===== src/rtl/wb_req_queue_pkg.sv =====
// Shared types for the wishbone request queue: the queued request record and the issue FSM states.
package wb_req_queue_pkg;

    localparam int WB_AW = 32;
    localparam int WB_DW = 32;

    typedef struct packed {
        logic [WB_AW-1:0] addr;
        logic [WB_DW-1:0] data;
        logic [3:0]       we;
        logic [2:0]       naccess;
    } wb_req_t;

    typedef enum logic [1:0] {
        IDLE  = 2'd0,
        ISSUE = 2'd1,
        GAP   = 2'd2
    } wb_state_e;

endpackage


===== src/rtl/wb_req_queue_if.sv =====
// Core-side request/response and wishbone_master-side handshake bundle of the request queue.
interface wb_req_queue_if #(
    parameter int AW = 32,
    parameter int DW = 32,
    parameter int CW = 3
);
    logic          req_valid_i;
    logic          req_ready_o;
    logic [AW-1:0] req_addr_i;
    logic [DW-1:0] req_data_i;
    logic [3:0]    req_we_i;
    logic [2:0]    req_naccess_i;
    logic          flush_i;
    logic          rsp_valid_o;
    logic [DW-1:0] rsp_data_o;
    logic          rsp_we_o;
    logic          mst_valid_o;
    logic [AW-1:0] mst_addr_o;
    logic [DW-1:0] mst_data_o;
    logic [3:0]    mst_we_o;
    logic [2:0]    mst_naccess_o;
    logic          mst_valid_i;
    logic [DW-1:0] mst_data_i;
    logic [CW-1:0] count_o;

    modport slave (
        input  req_valid_i, req_addr_i, req_data_i, req_we_i, req_naccess_i, flush_i,
               mst_valid_i, mst_data_i,
        output req_ready_o, rsp_valid_o, rsp_data_o, rsp_we_o,
               mst_valid_o, mst_addr_o, mst_data_o, mst_we_o, mst_naccess_o, count_o
    );

    modport master (
        output req_valid_i, req_addr_i, req_data_i, req_we_i, req_naccess_i, flush_i,
               mst_valid_i, mst_data_i,
        input  req_ready_o, rsp_valid_o, rsp_data_o, rsp_we_o,
               mst_valid_o, mst_addr_o, mst_data_o, mst_we_o, mst_naccess_o, count_o
    );
endinterface


===== src/rtl/wb_req_queue_sync_fifo.sv =====
// Power-of-two circular FIFO with flush; flush can optionally preserve the head entry (in-flight request).
module sync_fifo
    import wb_req_queue_pkg::*;
#(
    parameter int  DEPTH = 4,
    parameter type T     = wb_req_t
) (
    input  logic                   clk_i,
    input  logic                   rstn_i,
    input  logic                   i_push,
    input  T                       i_data,
    input  logic                   i_pop,
    input  logic                   i_flush,
    input  logic                   i_flush_keep_head,
    output T                       o_head,
    output logic                   o_full,
    output logic                   o_empty,
    output logic [$clog2(DEPTH):0] o_count
);
    localparam int PW = $clog2(DEPTH);
    localparam logic [PW-1:0] PTR_ONE  = PW'(1);
    localparam logic [PW:0]   CNT_ONE  = (PW+1)'(1);
    localparam logic [PW:0]   CNT_FULL = (PW+1)'(DEPTH);

    T              r_mem [DEPTH];
    logic [PW-1:0] r_wr_ptr;
    logic [PW-1:0] r_rd_ptr;
    logic [PW:0]   r_count;
    logic          w_push;
    logic          w_pop;
    logic [PW-1:0] w_rd_next;

    assign o_full    = (r_count == CNT_FULL);
    assign o_empty   = (r_count == '0);
    assign o_count   = r_count;
    assign o_head    = r_mem[r_rd_ptr];
    assign w_pop     = i_pop & ~o_empty;
    assign w_push    = i_push & ~o_full & ~i_flush;
    assign w_rd_next = w_pop ? r_rd_ptr + PTR_ONE : r_rd_ptr;

    always_ff @(posedge clk_i) begin
        if (w_push) begin
            r_mem[r_wr_ptr] <= i_data;
        end
    end

    always_ff @(posedge clk_i or negedge rstn_i) begin
        if (!rstn_i) begin
            r_wr_ptr <= '0;
            r_rd_ptr <= '0;
            r_count  <= '0;
        end else if (i_flush) begin
            // A head popped in the flush cycle is gone too, so nothing is kept.
            r_rd_ptr <= w_rd_next;
            if (i_flush_keep_head && !w_pop) begin
                r_wr_ptr <= r_rd_ptr + PTR_ONE;
                r_count  <= CNT_ONE;
            end else begin
                r_wr_ptr <= w_rd_next;
                r_count  <= '0;
            end
        end else begin
            r_rd_ptr <= w_rd_next;
            if (w_push) begin
                r_wr_ptr <= r_wr_ptr + PTR_ONE;
            end
            case ({w_push, w_pop})
                2'b10:   r_count <= r_count + CNT_ONE;
                2'b01:   r_count <= r_count - CNT_ONE;
                default: r_count <= r_count;
            endcase
        end
    end

endmodule


===== src/rtl/wb_req_queue.sv =====
// Request queue in front of wishbone_master: buffers core requests, issues them one at a time,
// and returns read data as a one-cycle response pulse.
//
// state | meaning
// IDLE  | waiting for a queued request; head is loaded onto mst_* when one exists
// ISSUE | mst_valid_o high, head held in the queue until the master reports done
// GAP   | one cycle with mst_valid_o low so the master can re-arm
module wb_req_queue
    import wb_req_queue_pkg::*;
#(
    parameter int DEPTH = 4,
    parameter int AW    = WB_AW,
    parameter int DW    = WB_DW
) (
    input  logic          clk_i,
    input  logic          rstn_i,
    wb_req_queue_if.slave bus
);
    localparam int CW = $clog2(DEPTH) + 1;

    typedef struct packed {
        logic [AW-1:0] addr;
        logic [DW-1:0] data;
        logic [3:0]    we;
        logic [2:0]    naccess;
    } req_t;

    wb_state_e     r_state;
    logic          r_mst_valid;
    logic [AW-1:0] r_mst_addr;
    logic [DW-1:0] r_mst_data;
    logic [3:0]    r_mst_we;
    logic [2:0]    r_mst_naccess;
    logic          r_rsp_valid;
    logic [DW-1:0] r_rsp_data;
    logic          r_rsp_we;

    req_t          w_in;
    req_t          w_head;
    logic          w_full;
    logic          w_empty;
    logic          w_push;
    logic          w_done;
    logic [CW-1:0] w_count;

    assign w_in = '{addr:    bus.req_addr_i,
                    data:    bus.req_data_i,
                    we:      bus.req_we_i,
                    naccess: bus.req_naccess_i};

    // Ready comes straight from the stored count: a pop in the same cycle does not free a slot yet.
    assign w_push = bus.req_valid_i & ~w_full;
    assign w_done = (r_state == ISSUE) & bus.mst_valid_i;

    sync_fifo #(
        .DEPTH (DEPTH),
        .T     (req_t)
    ) u_fifo (
        .clk_i             (clk_i),
        .rstn_i            (rstn_i),
        .i_push            (w_push),
        .i_data            (w_in),
        .i_pop             (w_done),
        .i_flush           (bus.flush_i),
        .i_flush_keep_head (r_state == ISSUE),
        .o_head            (w_head),
        .o_full            (w_full),
        .o_empty           (w_empty),
        .o_count           (w_count)
    );

    always_ff @(posedge clk_i or negedge rstn_i) begin
        if (!rstn_i) begin
            r_state       <= IDLE;
            r_mst_valid   <= 1'b0;
            r_mst_addr    <= '0;
            r_mst_data    <= '0;
            r_mst_we      <= '0;
            r_mst_naccess <= '0;
            r_rsp_valid   <= 1'b0;
            r_rsp_data    <= '0;
            r_rsp_we      <= 1'b0;
        end else begin
            r_rsp_valid <= 1'b0;
            case (r_state)
                IDLE: begin
                    // A flush in this cycle empties the queue, so do not start issuing its head.
                    if (!w_empty && !bus.flush_i) begin
                        r_state       <= ISSUE;
                        r_mst_valid   <= 1'b1;
                        r_mst_addr    <= w_head.addr;
                        r_mst_data    <= w_head.data;
                        r_mst_we      <= w_head.we;
                        r_mst_naccess <= w_head.naccess;
                    end
                end
                ISSUE: begin
                    if (bus.mst_valid_i) begin
                        r_state     <= GAP;
                        r_mst_valid <= 1'b0;
                        r_rsp_valid <= 1'b1;
                        r_rsp_we    <= |r_mst_we;
                        r_rsp_data  <= (r_mst_we == 4'b0000) ? bus.mst_data_i : '0;
                    end
                end
                GAP: begin
                    r_state <= IDLE;
                end
                default: begin
                    r_state     <= IDLE;
                    r_mst_valid <= 1'b0;
                end
            endcase
        end
    end

    assign bus.req_ready_o   = ~w_full;
    assign bus.count_o       = w_count;
    assign bus.mst_valid_o   = r_mst_valid;
    assign bus.mst_addr_o    = r_mst_addr;
    assign bus.mst_data_o    = r_mst_data;
    assign bus.mst_we_o      = r_mst_we;
    assign bus.mst_naccess_o = r_mst_naccess;
    assign bus.rsp_valid_o   = r_rsp_valid;
    assign bus.rsp_data_o    = r_rsp_data;
    assign bus.rsp_we_o      = r_rsp_we;

endmodule

===== src/flat_wrapper.sv =====
// flat-port wrapper written by rule: the top's interface ports become plain ports
module wb_req_queue_flat import wb_req_queue_pkg::*;
#(
    parameter int DEPTH = 4,
    parameter int AW    = WB_AW,
    parameter int DW    = WB_DW
)
  (clk_i, rstn_i, bus_req_valid_i, bus_req_addr_i, bus_req_data_i, bus_req_we_i, bus_req_naccess_i, bus_flush_i, bus_mst_valid_i, bus_mst_data_i, bus_req_ready_o, bus_rsp_valid_o, bus_rsp_data_o, bus_rsp_we_o, bus_mst_valid_o, bus_mst_addr_o, bus_mst_data_o, bus_mst_we_o, bus_mst_naccess_o, bus_count_o);
  wb_req_queue_if #(.AW(AW), .DW(DW)) bus_i ();
  input  logic clk_i;
  input  logic rstn_i;
  input wire logic [$bits(bus_i.req_valid_i)-1:0] bus_req_valid_i;
  input wire logic [$bits(bus_i.req_addr_i)-1:0] bus_req_addr_i;
  input wire logic [$bits(bus_i.req_data_i)-1:0] bus_req_data_i;
  input wire logic [$bits(bus_i.req_we_i)-1:0] bus_req_we_i;
  input wire logic [$bits(bus_i.req_naccess_i)-1:0] bus_req_naccess_i;
  input wire logic [$bits(bus_i.flush_i)-1:0] bus_flush_i;
  input wire logic [$bits(bus_i.mst_valid_i)-1:0] bus_mst_valid_i;
  input wire logic [$bits(bus_i.mst_data_i)-1:0] bus_mst_data_i;
  output wire logic [$bits(bus_i.req_ready_o)-1:0] bus_req_ready_o;
  output wire logic [$bits(bus_i.rsp_valid_o)-1:0] bus_rsp_valid_o;
  output wire logic [$bits(bus_i.rsp_data_o)-1:0] bus_rsp_data_o;
  output wire logic [$bits(bus_i.rsp_we_o)-1:0] bus_rsp_we_o;
  output wire logic [$bits(bus_i.mst_valid_o)-1:0] bus_mst_valid_o;
  output wire logic [$bits(bus_i.mst_addr_o)-1:0] bus_mst_addr_o;
  output wire logic [$bits(bus_i.mst_data_o)-1:0] bus_mst_data_o;
  output wire logic [$bits(bus_i.mst_we_o)-1:0] bus_mst_we_o;
  output wire logic [$bits(bus_i.mst_naccess_o)-1:0] bus_mst_naccess_o;
  output wire logic [$bits(bus_i.count_o)-1:0] bus_count_o;
  assign bus_i.req_valid_i = bus_req_valid_i;
  assign bus_i.req_addr_i = bus_req_addr_i;
  assign bus_i.req_data_i = bus_req_data_i;
  assign bus_i.req_we_i = bus_req_we_i;
  assign bus_i.req_naccess_i = bus_req_naccess_i;
  assign bus_i.flush_i = bus_flush_i;
  assign bus_i.mst_valid_i = bus_mst_valid_i;
  assign bus_i.mst_data_i = bus_mst_data_i;
  assign bus_req_ready_o = bus_i.req_ready_o;
  assign bus_rsp_valid_o = bus_i.rsp_valid_o;
  assign bus_rsp_data_o = bus_i.rsp_data_o;
  assign bus_rsp_we_o = bus_i.rsp_we_o;
  assign bus_mst_valid_o = bus_i.mst_valid_o;
  assign bus_mst_addr_o = bus_i.mst_addr_o;
  assign bus_mst_data_o = bus_i.mst_data_o;
  assign bus_mst_we_o = bus_i.mst_we_o;
  assign bus_mst_naccess_o = bus_i.mst_naccess_o;
  assign bus_count_o = bus_i.count_o;
  wb_req_queue #(.DEPTH(DEPTH), .AW(AW), .DW(DW)) u_core (.clk_i(clk_i), .rstn_i(rstn_i), .bus(bus_i));
endmodule

===== config.mk =====
export PLATFORM = ihp-sg13g2
export DESIGN_NAME = wb_req_queue_flat
export DESIGN_NICKNAME = d
export VERILOG_FILES = /design/src/rtl/wb_req_queue_pkg.sv /design/src/rtl/wb_req_queue_if.sv /design/src/rtl/wb_req_queue_sync_fifo.sv /design/src/rtl/wb_req_queue.sv /design/src/flat_wrapper.sv
export SDC_FILE = /design/constraint.sdc
export NUM_CORES = 1
export LEC_CHECK = 0
export BUFFER_PORTS_ARGS = -buffer_cell sg13g2_buf_2
export CAP_MARGIN = 15
export CORE_MARGIN = 20
export CORE_UTILIZATION = 45
export DETAILED_ROUTE_END_ITERATION = 8
export MAX_ROUTING_LAYER = Metal4
export PLACE_DENSITY = 0.73
export SKIP_CTS_REPAIR_TIMING = 1
export SLEW_MARGIN = 20
export SYNTH_ARGS = -nofsm -noshare
export SYNTH_HDL_FRONTEND = slang
export SYNTH_HIERARCHICAL = 1
export SYNTH_SLANG_ARGS = --single-unit

===== constraint.sdc =====
create_clock -name clk_i -period 1.5 [get_ports clk_i]
set_input_delay 0.15 -clock clk_i [delete_from_list [all_inputs] [get_ports clk_i]]
set_output_delay 0.15 -clock clk_i [all_outputs]
set_load 0.05 [all_outputs]

==> flow_metrics.py, run 1 <==
metrics = {
    "cts": {
        "cts.root.buffer_cell": "sg13g2_buf_8",
        "numCtsBuffers": 59,
        "cts.clk_slew.worst_paths_ns": 0.03,
        "clock_path_buffers": 3,
        "htree_levels": 3,
        "tritoncts_clock_tree": "done",
        "cts.sinks": 399,
        "clock_insertion_delay_at_the_later_pin_of_the_skew_report_ns": 0.35,
    },
    "critical_path": {
        "timing.reg2reg.setup_slack_ns": 0.03,
        "r2r.worst_path.cells": 10,
        "crit_required_ns": 1.72,
        "r2r_start": "u_core/u_fifo/o_count[1]",
        "critPathArrivalTime_ns": 1.69,
        "timing.critical_path.from": "u_core/u_fifo/o_count[1]",
        "critical_path.startpoint_type": "flip-flop",
        "endpoint": "u_core/u_fifo/r_mem[2][46]",
        "crit_path_max_fanout": 6,
        "critical_path_class": "reg -> reg",
        "timing.rr.end": "u_core/u_fifo/r_mem[2][46]",
        "worstSetupEndpointType": "flip-flop",
    },
    "synthesis": {
        "synthesis.yosys.warnings": 5,
        "synth.ff_latch_count": 399,
        "ys_seq_area_share_pct": 62.3,
        "post_synth.cell_area_avg_um2": 29.6,
        "synth_cell_area_um2": 31400,
        "ys.flop_type": "sg13g2_dfrbpq_1",
        "syn-instance-count": 1060,
        "number_of_distinct_standard_cells_referenced_by_the_synthesized_netlist": 31,
    },
    "timing": {
        "tightest_slew_ns": 0.421,
        "slew_headroom_pct": 83.2,
        "timing.final.crit_share_pct": 97.9,
        "fmax_ghz": 0.681,
        "drv_fanout": 0,
        "fin_tns_setup_ns": 0,
        "final_hold_viol_count": 0,
        "grt_setup_unrepaired": "true",
        "setup_viol_count_final": 0,
        "hold_slack_final_ns": 0.0439,
        "count_of_final_max_slew_check_failures": 0,
        "period_needed_ns": 1.47,
        "clock-skew-final_ns": 0.0116,
    },
    "floorplanning": {
        "die_y_um": 304,
        "placeableCoreArea_um2": 68700,
        "ioPinCount": 218,
        "fp.dieArea_um2": 92400,
        "starting_utilization_of_the_core_area_pct": 45.6,
        "row_count": 69,
        "tapCellCount": 0,
        "die_x_um": 304,
    },
    "finish": {
        "final_net_count": 1910,
        "area_overhead_vs_synth_pct": 28.2,
        "mostFrequentLayoutCell": "sg13g2_dfrbpq_1",
        "drive_gt1_share_pct": 20.4,
        "stdcell_area_um2": 40200,
        "most_frequent_cells_in_the_layout": "sg13g2_dfrbpq_1, sg13g2_mux2_1, sg13g2_tiehi, sg13g2_buf_2, sg13g2_dlygate4sd3_1",
        "diodes": 0,
    },
    "power": {
        "netSwitchingFraction_pct": 23.9,
        "total_switching_power_mw": 10.8,
        "p_leak_nw": 2140,
        "flop_pwr_share_pct": 52.2,
        "internal_power_mw": 34.2,
        "portion_of_total_power_attributed_to_the_clock_network_pct": 19.7,
        "power.total_mw": 45.0,
        "max-vdd-ir-drop_mv": 18.3,
        "power.combinational.fraction_pct": 28.1,
        "power-per-cell-area_nw_per_um2": 1120,
    },
    "hold_path": {
        "min_path_cells": 2,
        "hold_path.class": "in -> reg",
    },
    "route": {
        "drt-pass1-iter-count": 4,
        "wire_per_inst_um": 32.6,
        "dr_total_vias": 10400,
        "detail_route.wirelength_um": 58800,
        "ant_nets": 0,
        "detailedRoute.firstIterationViolations": 403,
        "detail_route.drc_violations": 0,
        "routed_via_density": 5.74,
    },
    "status": {
        "status": "complete, no violations",
    },
    "flow_run": {
        "max-cap-violations": 0,
    },
    "place": {
        "gp_congestion": 0.710,
        "detailed_place.area_um2": 35700,
        "port-buffer-count": 217,
        "post-dp-hpwl_um": 43300,
    },
    "global_route": {
        "global_route_wire_length_before_repair_um": 84500,
        "first_global_vias": 11100,
        "gr-usage-all-layers_pct": 10.8,
        "antenna_violations_before_repair": 0,
        "pin_count_of_the_biggest_net_entering_global_routing": 9,
        "remaining_global_route_overflow": 0,
    },
}
cell usage after synthesis (2+ instances only):
cell / n / share of area, %
sg13g2_nand2_1: 66 / 1.5
sg13g2_a21o_1: 3 / 0.12
sg13g2_nor2_1: 5 / 0.12
sg13g2_xnor2_1: 4 / 0.19
sg13g2_nor4_1: 5 / 0.17
sg13g2_a21oi_1: 4 / 0.12
sg13g2_mux2_1: 357 / 21
sg13g2_nor2b_1: 3 / 0.087
sg13g2_nand2b_1: 4 / 0.12
sg13g2_buf_2: 11 / 0.32
sg13g2_inv_1: 7 / 0.12
sg13g2_buf_1: 19 / 0.44
sg13g2_buf_8: 33 / 2.5
sg13g2_mux4_1: 71 / 8.6
sg13g2_o21ai_1: 40 / 1.2
sg13g2_buf_4: 9 / 0.42
sg13g2_dfrbpq_1: 399 / 62
sg13g2_buf_16: 2 / 0.29
sg13g2_nand3_1: 3 / 0.087
sg13g2_and2_1: 2 / 0.058
sg13g2_nand3b_1: 3 / 0.12
sequential cells by signal, summed over array words and instances, names as in the netlist, 2 cells and up:
name	count
u_core/r_state	2
u_core/u_fifo/r_mem	284
u_core/u_fifo/o_count	3
u_core/bus.mst_addr_o	32
u_core/bus.mst_naccess_o	3
u_core/u_fifo/r_rd_ptr	2
u_core/u_fifo/r_wr_ptr	2
u_core/bus.mst_data_o	32
u_core/bus.rsp_data_o	32
u_core/bus.mst_we_o	4
per-stage QoR:
step | utilization [%] | std cells | setup WS (ns)
after detailed placement | 51.9 | 1639 | 0.0153
after global routing | 58.5 | 1807 | -0.0695
after CTS | 55.9 | 1705 | 0.00997
final | 58.5 | 1807 | 0.0313
after floorplan | - | 1343 | 0.0185
after global placement | 51.9 | 1639 | 0.0223
how the worst min path moves through the flow:
| stage | start | to |
|---|---|---|
| 2_1_floorplan | rstn_i | u_core/bus.mst_addr_o[0] |
| 3_3_place_gp | u_core/bus.rsp_data_o[0] | u_core/bus.rsp_data_o[0] |
| 3_5_place_dp | u_core/bus.rsp_data_o[9] | u_core/bus.rsp_data_o[9] |
| 4_1_cts | bus_mst_data_i[29] | u_core/bus.rsp_data_o[29] |
| 5_1_grt | bus_req_addr_i[5] | u_core/u_fifo/r_mem[2][44] |
| 6_report | bus_req_addr_i[12] | u_core/u_fifo/r_mem[0][51] |
cells by family after synthesis:
| kind of cell | synth area share [%] |
|---|---|
| muxes | 29.3 |
| DFF | 62.3 |
| and+or+nand+nor | 2.60 |
| buffers and inverters | 4.07 |
| AOI/OAI and AO/OA | 1.39 |
| xor gates and xnor gates | 0.231 |
| other | 0.0231 |
power groups by stage:
stage	Clock [mW]	Combinational [mW]	Sequential [mW]
after floorplan	0	7.48	25.1
after global placement	0	12.2	23.4
after detailed placement	0	12.4	23.6
after CTS	8.96	12.5	23.5
after global routing	9.35	13.4	23.9
final	8.86	12.6	23.5
layer usage:
metal / routed length, um / share of wire [%] / vias up / global-route usage [%]
Metal5: 0 / 0 / - / -
Metal4: 682 / 1.2 / 0 / 0
Metal3: 26600 / 45 / 123 / 13.2
Metal2: 31600 / 54 / 4774 / 18.6
Metal1: - / - / 5479 / -
critical path: stages (launching register included):
cell             delay, ns
sg13g2_dfrbpq_2       0.18
sg13g2_nand2b_2       0.10
sg13g2_nor2_1         0.05
sg13g2_nor2b_1        0.11
sg13g2_o21ai_1        0.13
sg13g2_buf_1          0.12
sg13g2_nor4_2         0.12
sg13g2_buf_2          0.13
sg13g2_buf_8          0.09
sg13g2_buf_2          0.13
sg13g2_mux2_1         0.18
area by class of cell:
type / count / area [um^2]
repair buffers: 472 / 5240
tie cells: 284 / 2060
flip-flops and latches: 399 / 19600
clock buffers: 65 / 2750
multi-input cells: 579 / 10600
clock inverters: 1 / 5.44
fillers: 3195 / 28500
inverters: 7 / 38.1
(Power assumes the default switching activity.)
==> run 2: changes to the inputs <==
- CAP_MARGIN: 15 -> 20
- PLACE_DENSITY: 0.73 -> 0.69
==> run 2 against run 1 <==
  * First-iteration DRC count fell by 8.9%
  * Count of clock-buffer cells in the layout is the same
  * Worst hold slack worse by 0.0091 ns
  * Fmax increased by 2.3%
  * Sequential power hardly changed
  * Largest cell class unchanged
==> flow_metrics.py, run 2 (synthesis results as in run 1) <==
metrics = {
    "status": {
        "status": "complete, no violations",
    },
    "floorplanning": {
        "row_count": 69,
        "starting_utilization_of_the_core_area_pct": 45.6,
        "ioPinCount": 218,
        "die_y_um": 304,
        "tapCellCount": 0,
        "placeableCoreArea_um2": 68700,
        "die_x_um": 304,
        "fp.dieArea_um2": 92400,
    },
    "finish": {
        "final_net_count": 1906,
        "mostFrequentLayoutCell": "sg13g2_dfrbpq_1",
        "area_overhead_vs_synth_pct": 27.8,
        "max_reg_flops": 284,
        "final.fill_count": 3253,
        "diodes": 0,
        "largest_register": "u_core/u_fifo/r_mem",
        "drive_gt1_share_pct": 20.6,
        "most_frequent_cells_in_the_layout": "sg13g2_dfrbpq_1, sg13g2_mux2_1, sg13g2_tiehi, sg13g2_buf_2, sg13g2_dlygate4sd3_1",
    },
    "power": {
        "netSwitchingFraction_pct": 23.7,
        "power.combinational.fraction_pct": 28.0,
        "internal_power_mw": 34.1,
        "power-per-cell-area_nw_per_um2": 1120,
        "flop_pwr_share_pct": 52.2,
        "portion_of_total_power_attributed_to_the_clock_network_pct": 19.8,
        "power.total_mw": 44.8,
        "total_switching_power_mw": 10.6,
        "max-vdd-ir-drop_mv": 14.6,
        "p_leak_nw": 2140,
    },
    "critical_path": {
        "critPathSlowestCell": "sg13g2_o21ai_1",
        "r2r.worst_path.cells": 7,
        "r2r_start": "u_core/u_fifo/o_count[1]",
        "worstSetupEndpointType": "flip-flop",
        "path_cells": "nand2b_2, buf_1, o21ai_1, or4_2, buf_4, buf_2, mux2_1",
        "crit_required_ns": 1.73,
        "cp_num_buf_inv": 3,
        "critPathMaxStageDelay_ns": 0.24,
        "crit_path_max_fanout": 6,
        "critPathArrivalTime_ns": 1.66,
        "timing.reg2reg.setup_slack_ns": 0.06,
        "critical_path.startpoint_type": "flip-flop",
        "critical_path_class": "reg -> reg",
        "timing.critical_path.max_delay_family": "buffers and inverters",
        "timing.rr.end": "u_core/u_fifo/r_mem[0][66]",
    },
    "timing": {
        "final_hold_viol_count": 0,
        "setup_viol_count_final": 0,
        "count_of_final_max_slew_check_failures": 0,
        "fmax_ghz": 0.696,
        "timing.final.crit_share_pct": 95.8,
        "fin_tns_setup_ns": 0,
        "period_needed_ns": 1.44,
        "slew_headroom_pct": 83.6,
        "clock-skew-final_ns": 0.00719,
        "grt_setup_unrepaired": "true",
        "tightest_slew_ns": 0.410,
        "drv_fanout": 0,
    },
    "route": {
        "ant_nets": 0,
        "routed_via_density": 5.72,
        "dr_total_vias": 10300,
        "detail_route.wirelength_um": 57000,
        "detail_route.drc_violations": 0,
        "wire_per_inst_um": 31.6,
        "detailedRoute.firstIterationViolations": 367,
        "drt-pass1-iter-count": 5,
    },
    "cts": {
        "cts.root.buffer_cell": "sg13g2_buf_8",
        "cts.clk_slew.worst_paths_ns": 0.03,
        "tritoncts_clock_tree": "done",
        "clock_insertion_delay_at_the_later_pin_of_the_skew_report_ns": 0.35,
        "clock_path_buffers": 3,
        "htree_levels": 3,
        "cts.sinks": 399,
        "numCtsBuffers": 59,
    },
    "hold_path": {
        "min_to": "u_core/u_fifo/r_mem[2][63]",
        "min_path_cells": 2,
        "min-delay-start": "bus_req_addr_i[24]",
        "hold_path.class": "in -> reg",
    },
    "place": {
        "port-buffer-count": 217,
        "gp_congestion": 0.708,
        "post-dp-hpwl_um": 41700,
    },
    "flow_run": {
        "max-cap-violations": 0,
    },
    "global_route": {
        "first_global_vias": 11200,
        "gr-usage-all-layers_pct": 10.5,
        "global_route_wire_length_before_repair_um": 82200,
        "pin_count_of_the_biggest_net_entering_global_routing": 9,
        "antenna_violations_before_repair": 0,
        "remaining_global_route_overflow": 0,
    },
}
[run 2: power groups by stage]
stage | registers, mW | logic [mW] | clock network [mW]
CTS | 23.4 | 12.4 | 8.99
finish | 23.4 | 12.5 | 8.87
detailed placement | 23.5 | 12.3 | 0
global placement | 23.4 | 12.2 | 0
floorplan | 25.1 | 7.48 | 0
global route | 23.8 | 13.3 | 9.36
[run 2: layer usage]
layer | vias up | GRT usage (%) | wire (um)
Metal5 | - | - | 0
Metal4 | 0 | 0 | 644
Metal3 | 91 | 13.5 | 27100
Metal2 | 4764 | 17.1 | 29300
Metal1 | 5463 | - | -
[run 2: cell type report]
class                   count  area [um^2]  area share, %
flip-flops and latches    399        19600           48.8
clock buffers              65         2750           6.87
tie cells                 284         2060           5.14
multi-input cells         579        10600           26.4
clock inverters             1         5.44         0.0136
inverters                   7         38.1         0.0951
repair buffers            468         5110           12.7
[run 2: worst max-delay path by stage]
stage                                   startpoint                          to  slack (ns)  cells past startpoint
after global placement    u_core/u_fifo/o_count[2]   u_core/bus.mst_addr_o[17]        0.01                      6
after floorplan           u_core/u_fifo/o_count[1]   u_core/u_fifo/r_mem[3][0]        0.02                     10
after CTS                 u_core/u_fifo/o_count[2]   u_core/bus.mst_data_o[27]       -0.13                      8
after detailed placement  u_core/u_fifo/o_count[2]    u_core/bus.mst_addr_o[0]       -0.12                      8
after global routing      u_core/u_fifo/o_count[1]  u_core/u_fifo/r_mem[2][48]       -0.06                      9
final                     u_core/u_fifo/o_count[1]  u_core/u_fifo/r_mem[0][66]        0.06                      7
[run 2: through the flow]
stage          hold WS, ns  worst slack (ns)  instances  instance area [um^2]  util (%)
2_1_floorplan        0.247            0.0185       1343                 33400         -
3_3_place_gp         0.272            0.0150       1632                 35600      51.7
3_5_place_dp         0.275            -0.117       1633                 35600      51.8
4_1_cts            -0.0657            -0.126       1699                 38300      55.8
5_1_grt           0.000269           -0.0599       1803                 40100      58.3
6_report            0.0348            0.0637       1803                 40100      58.3
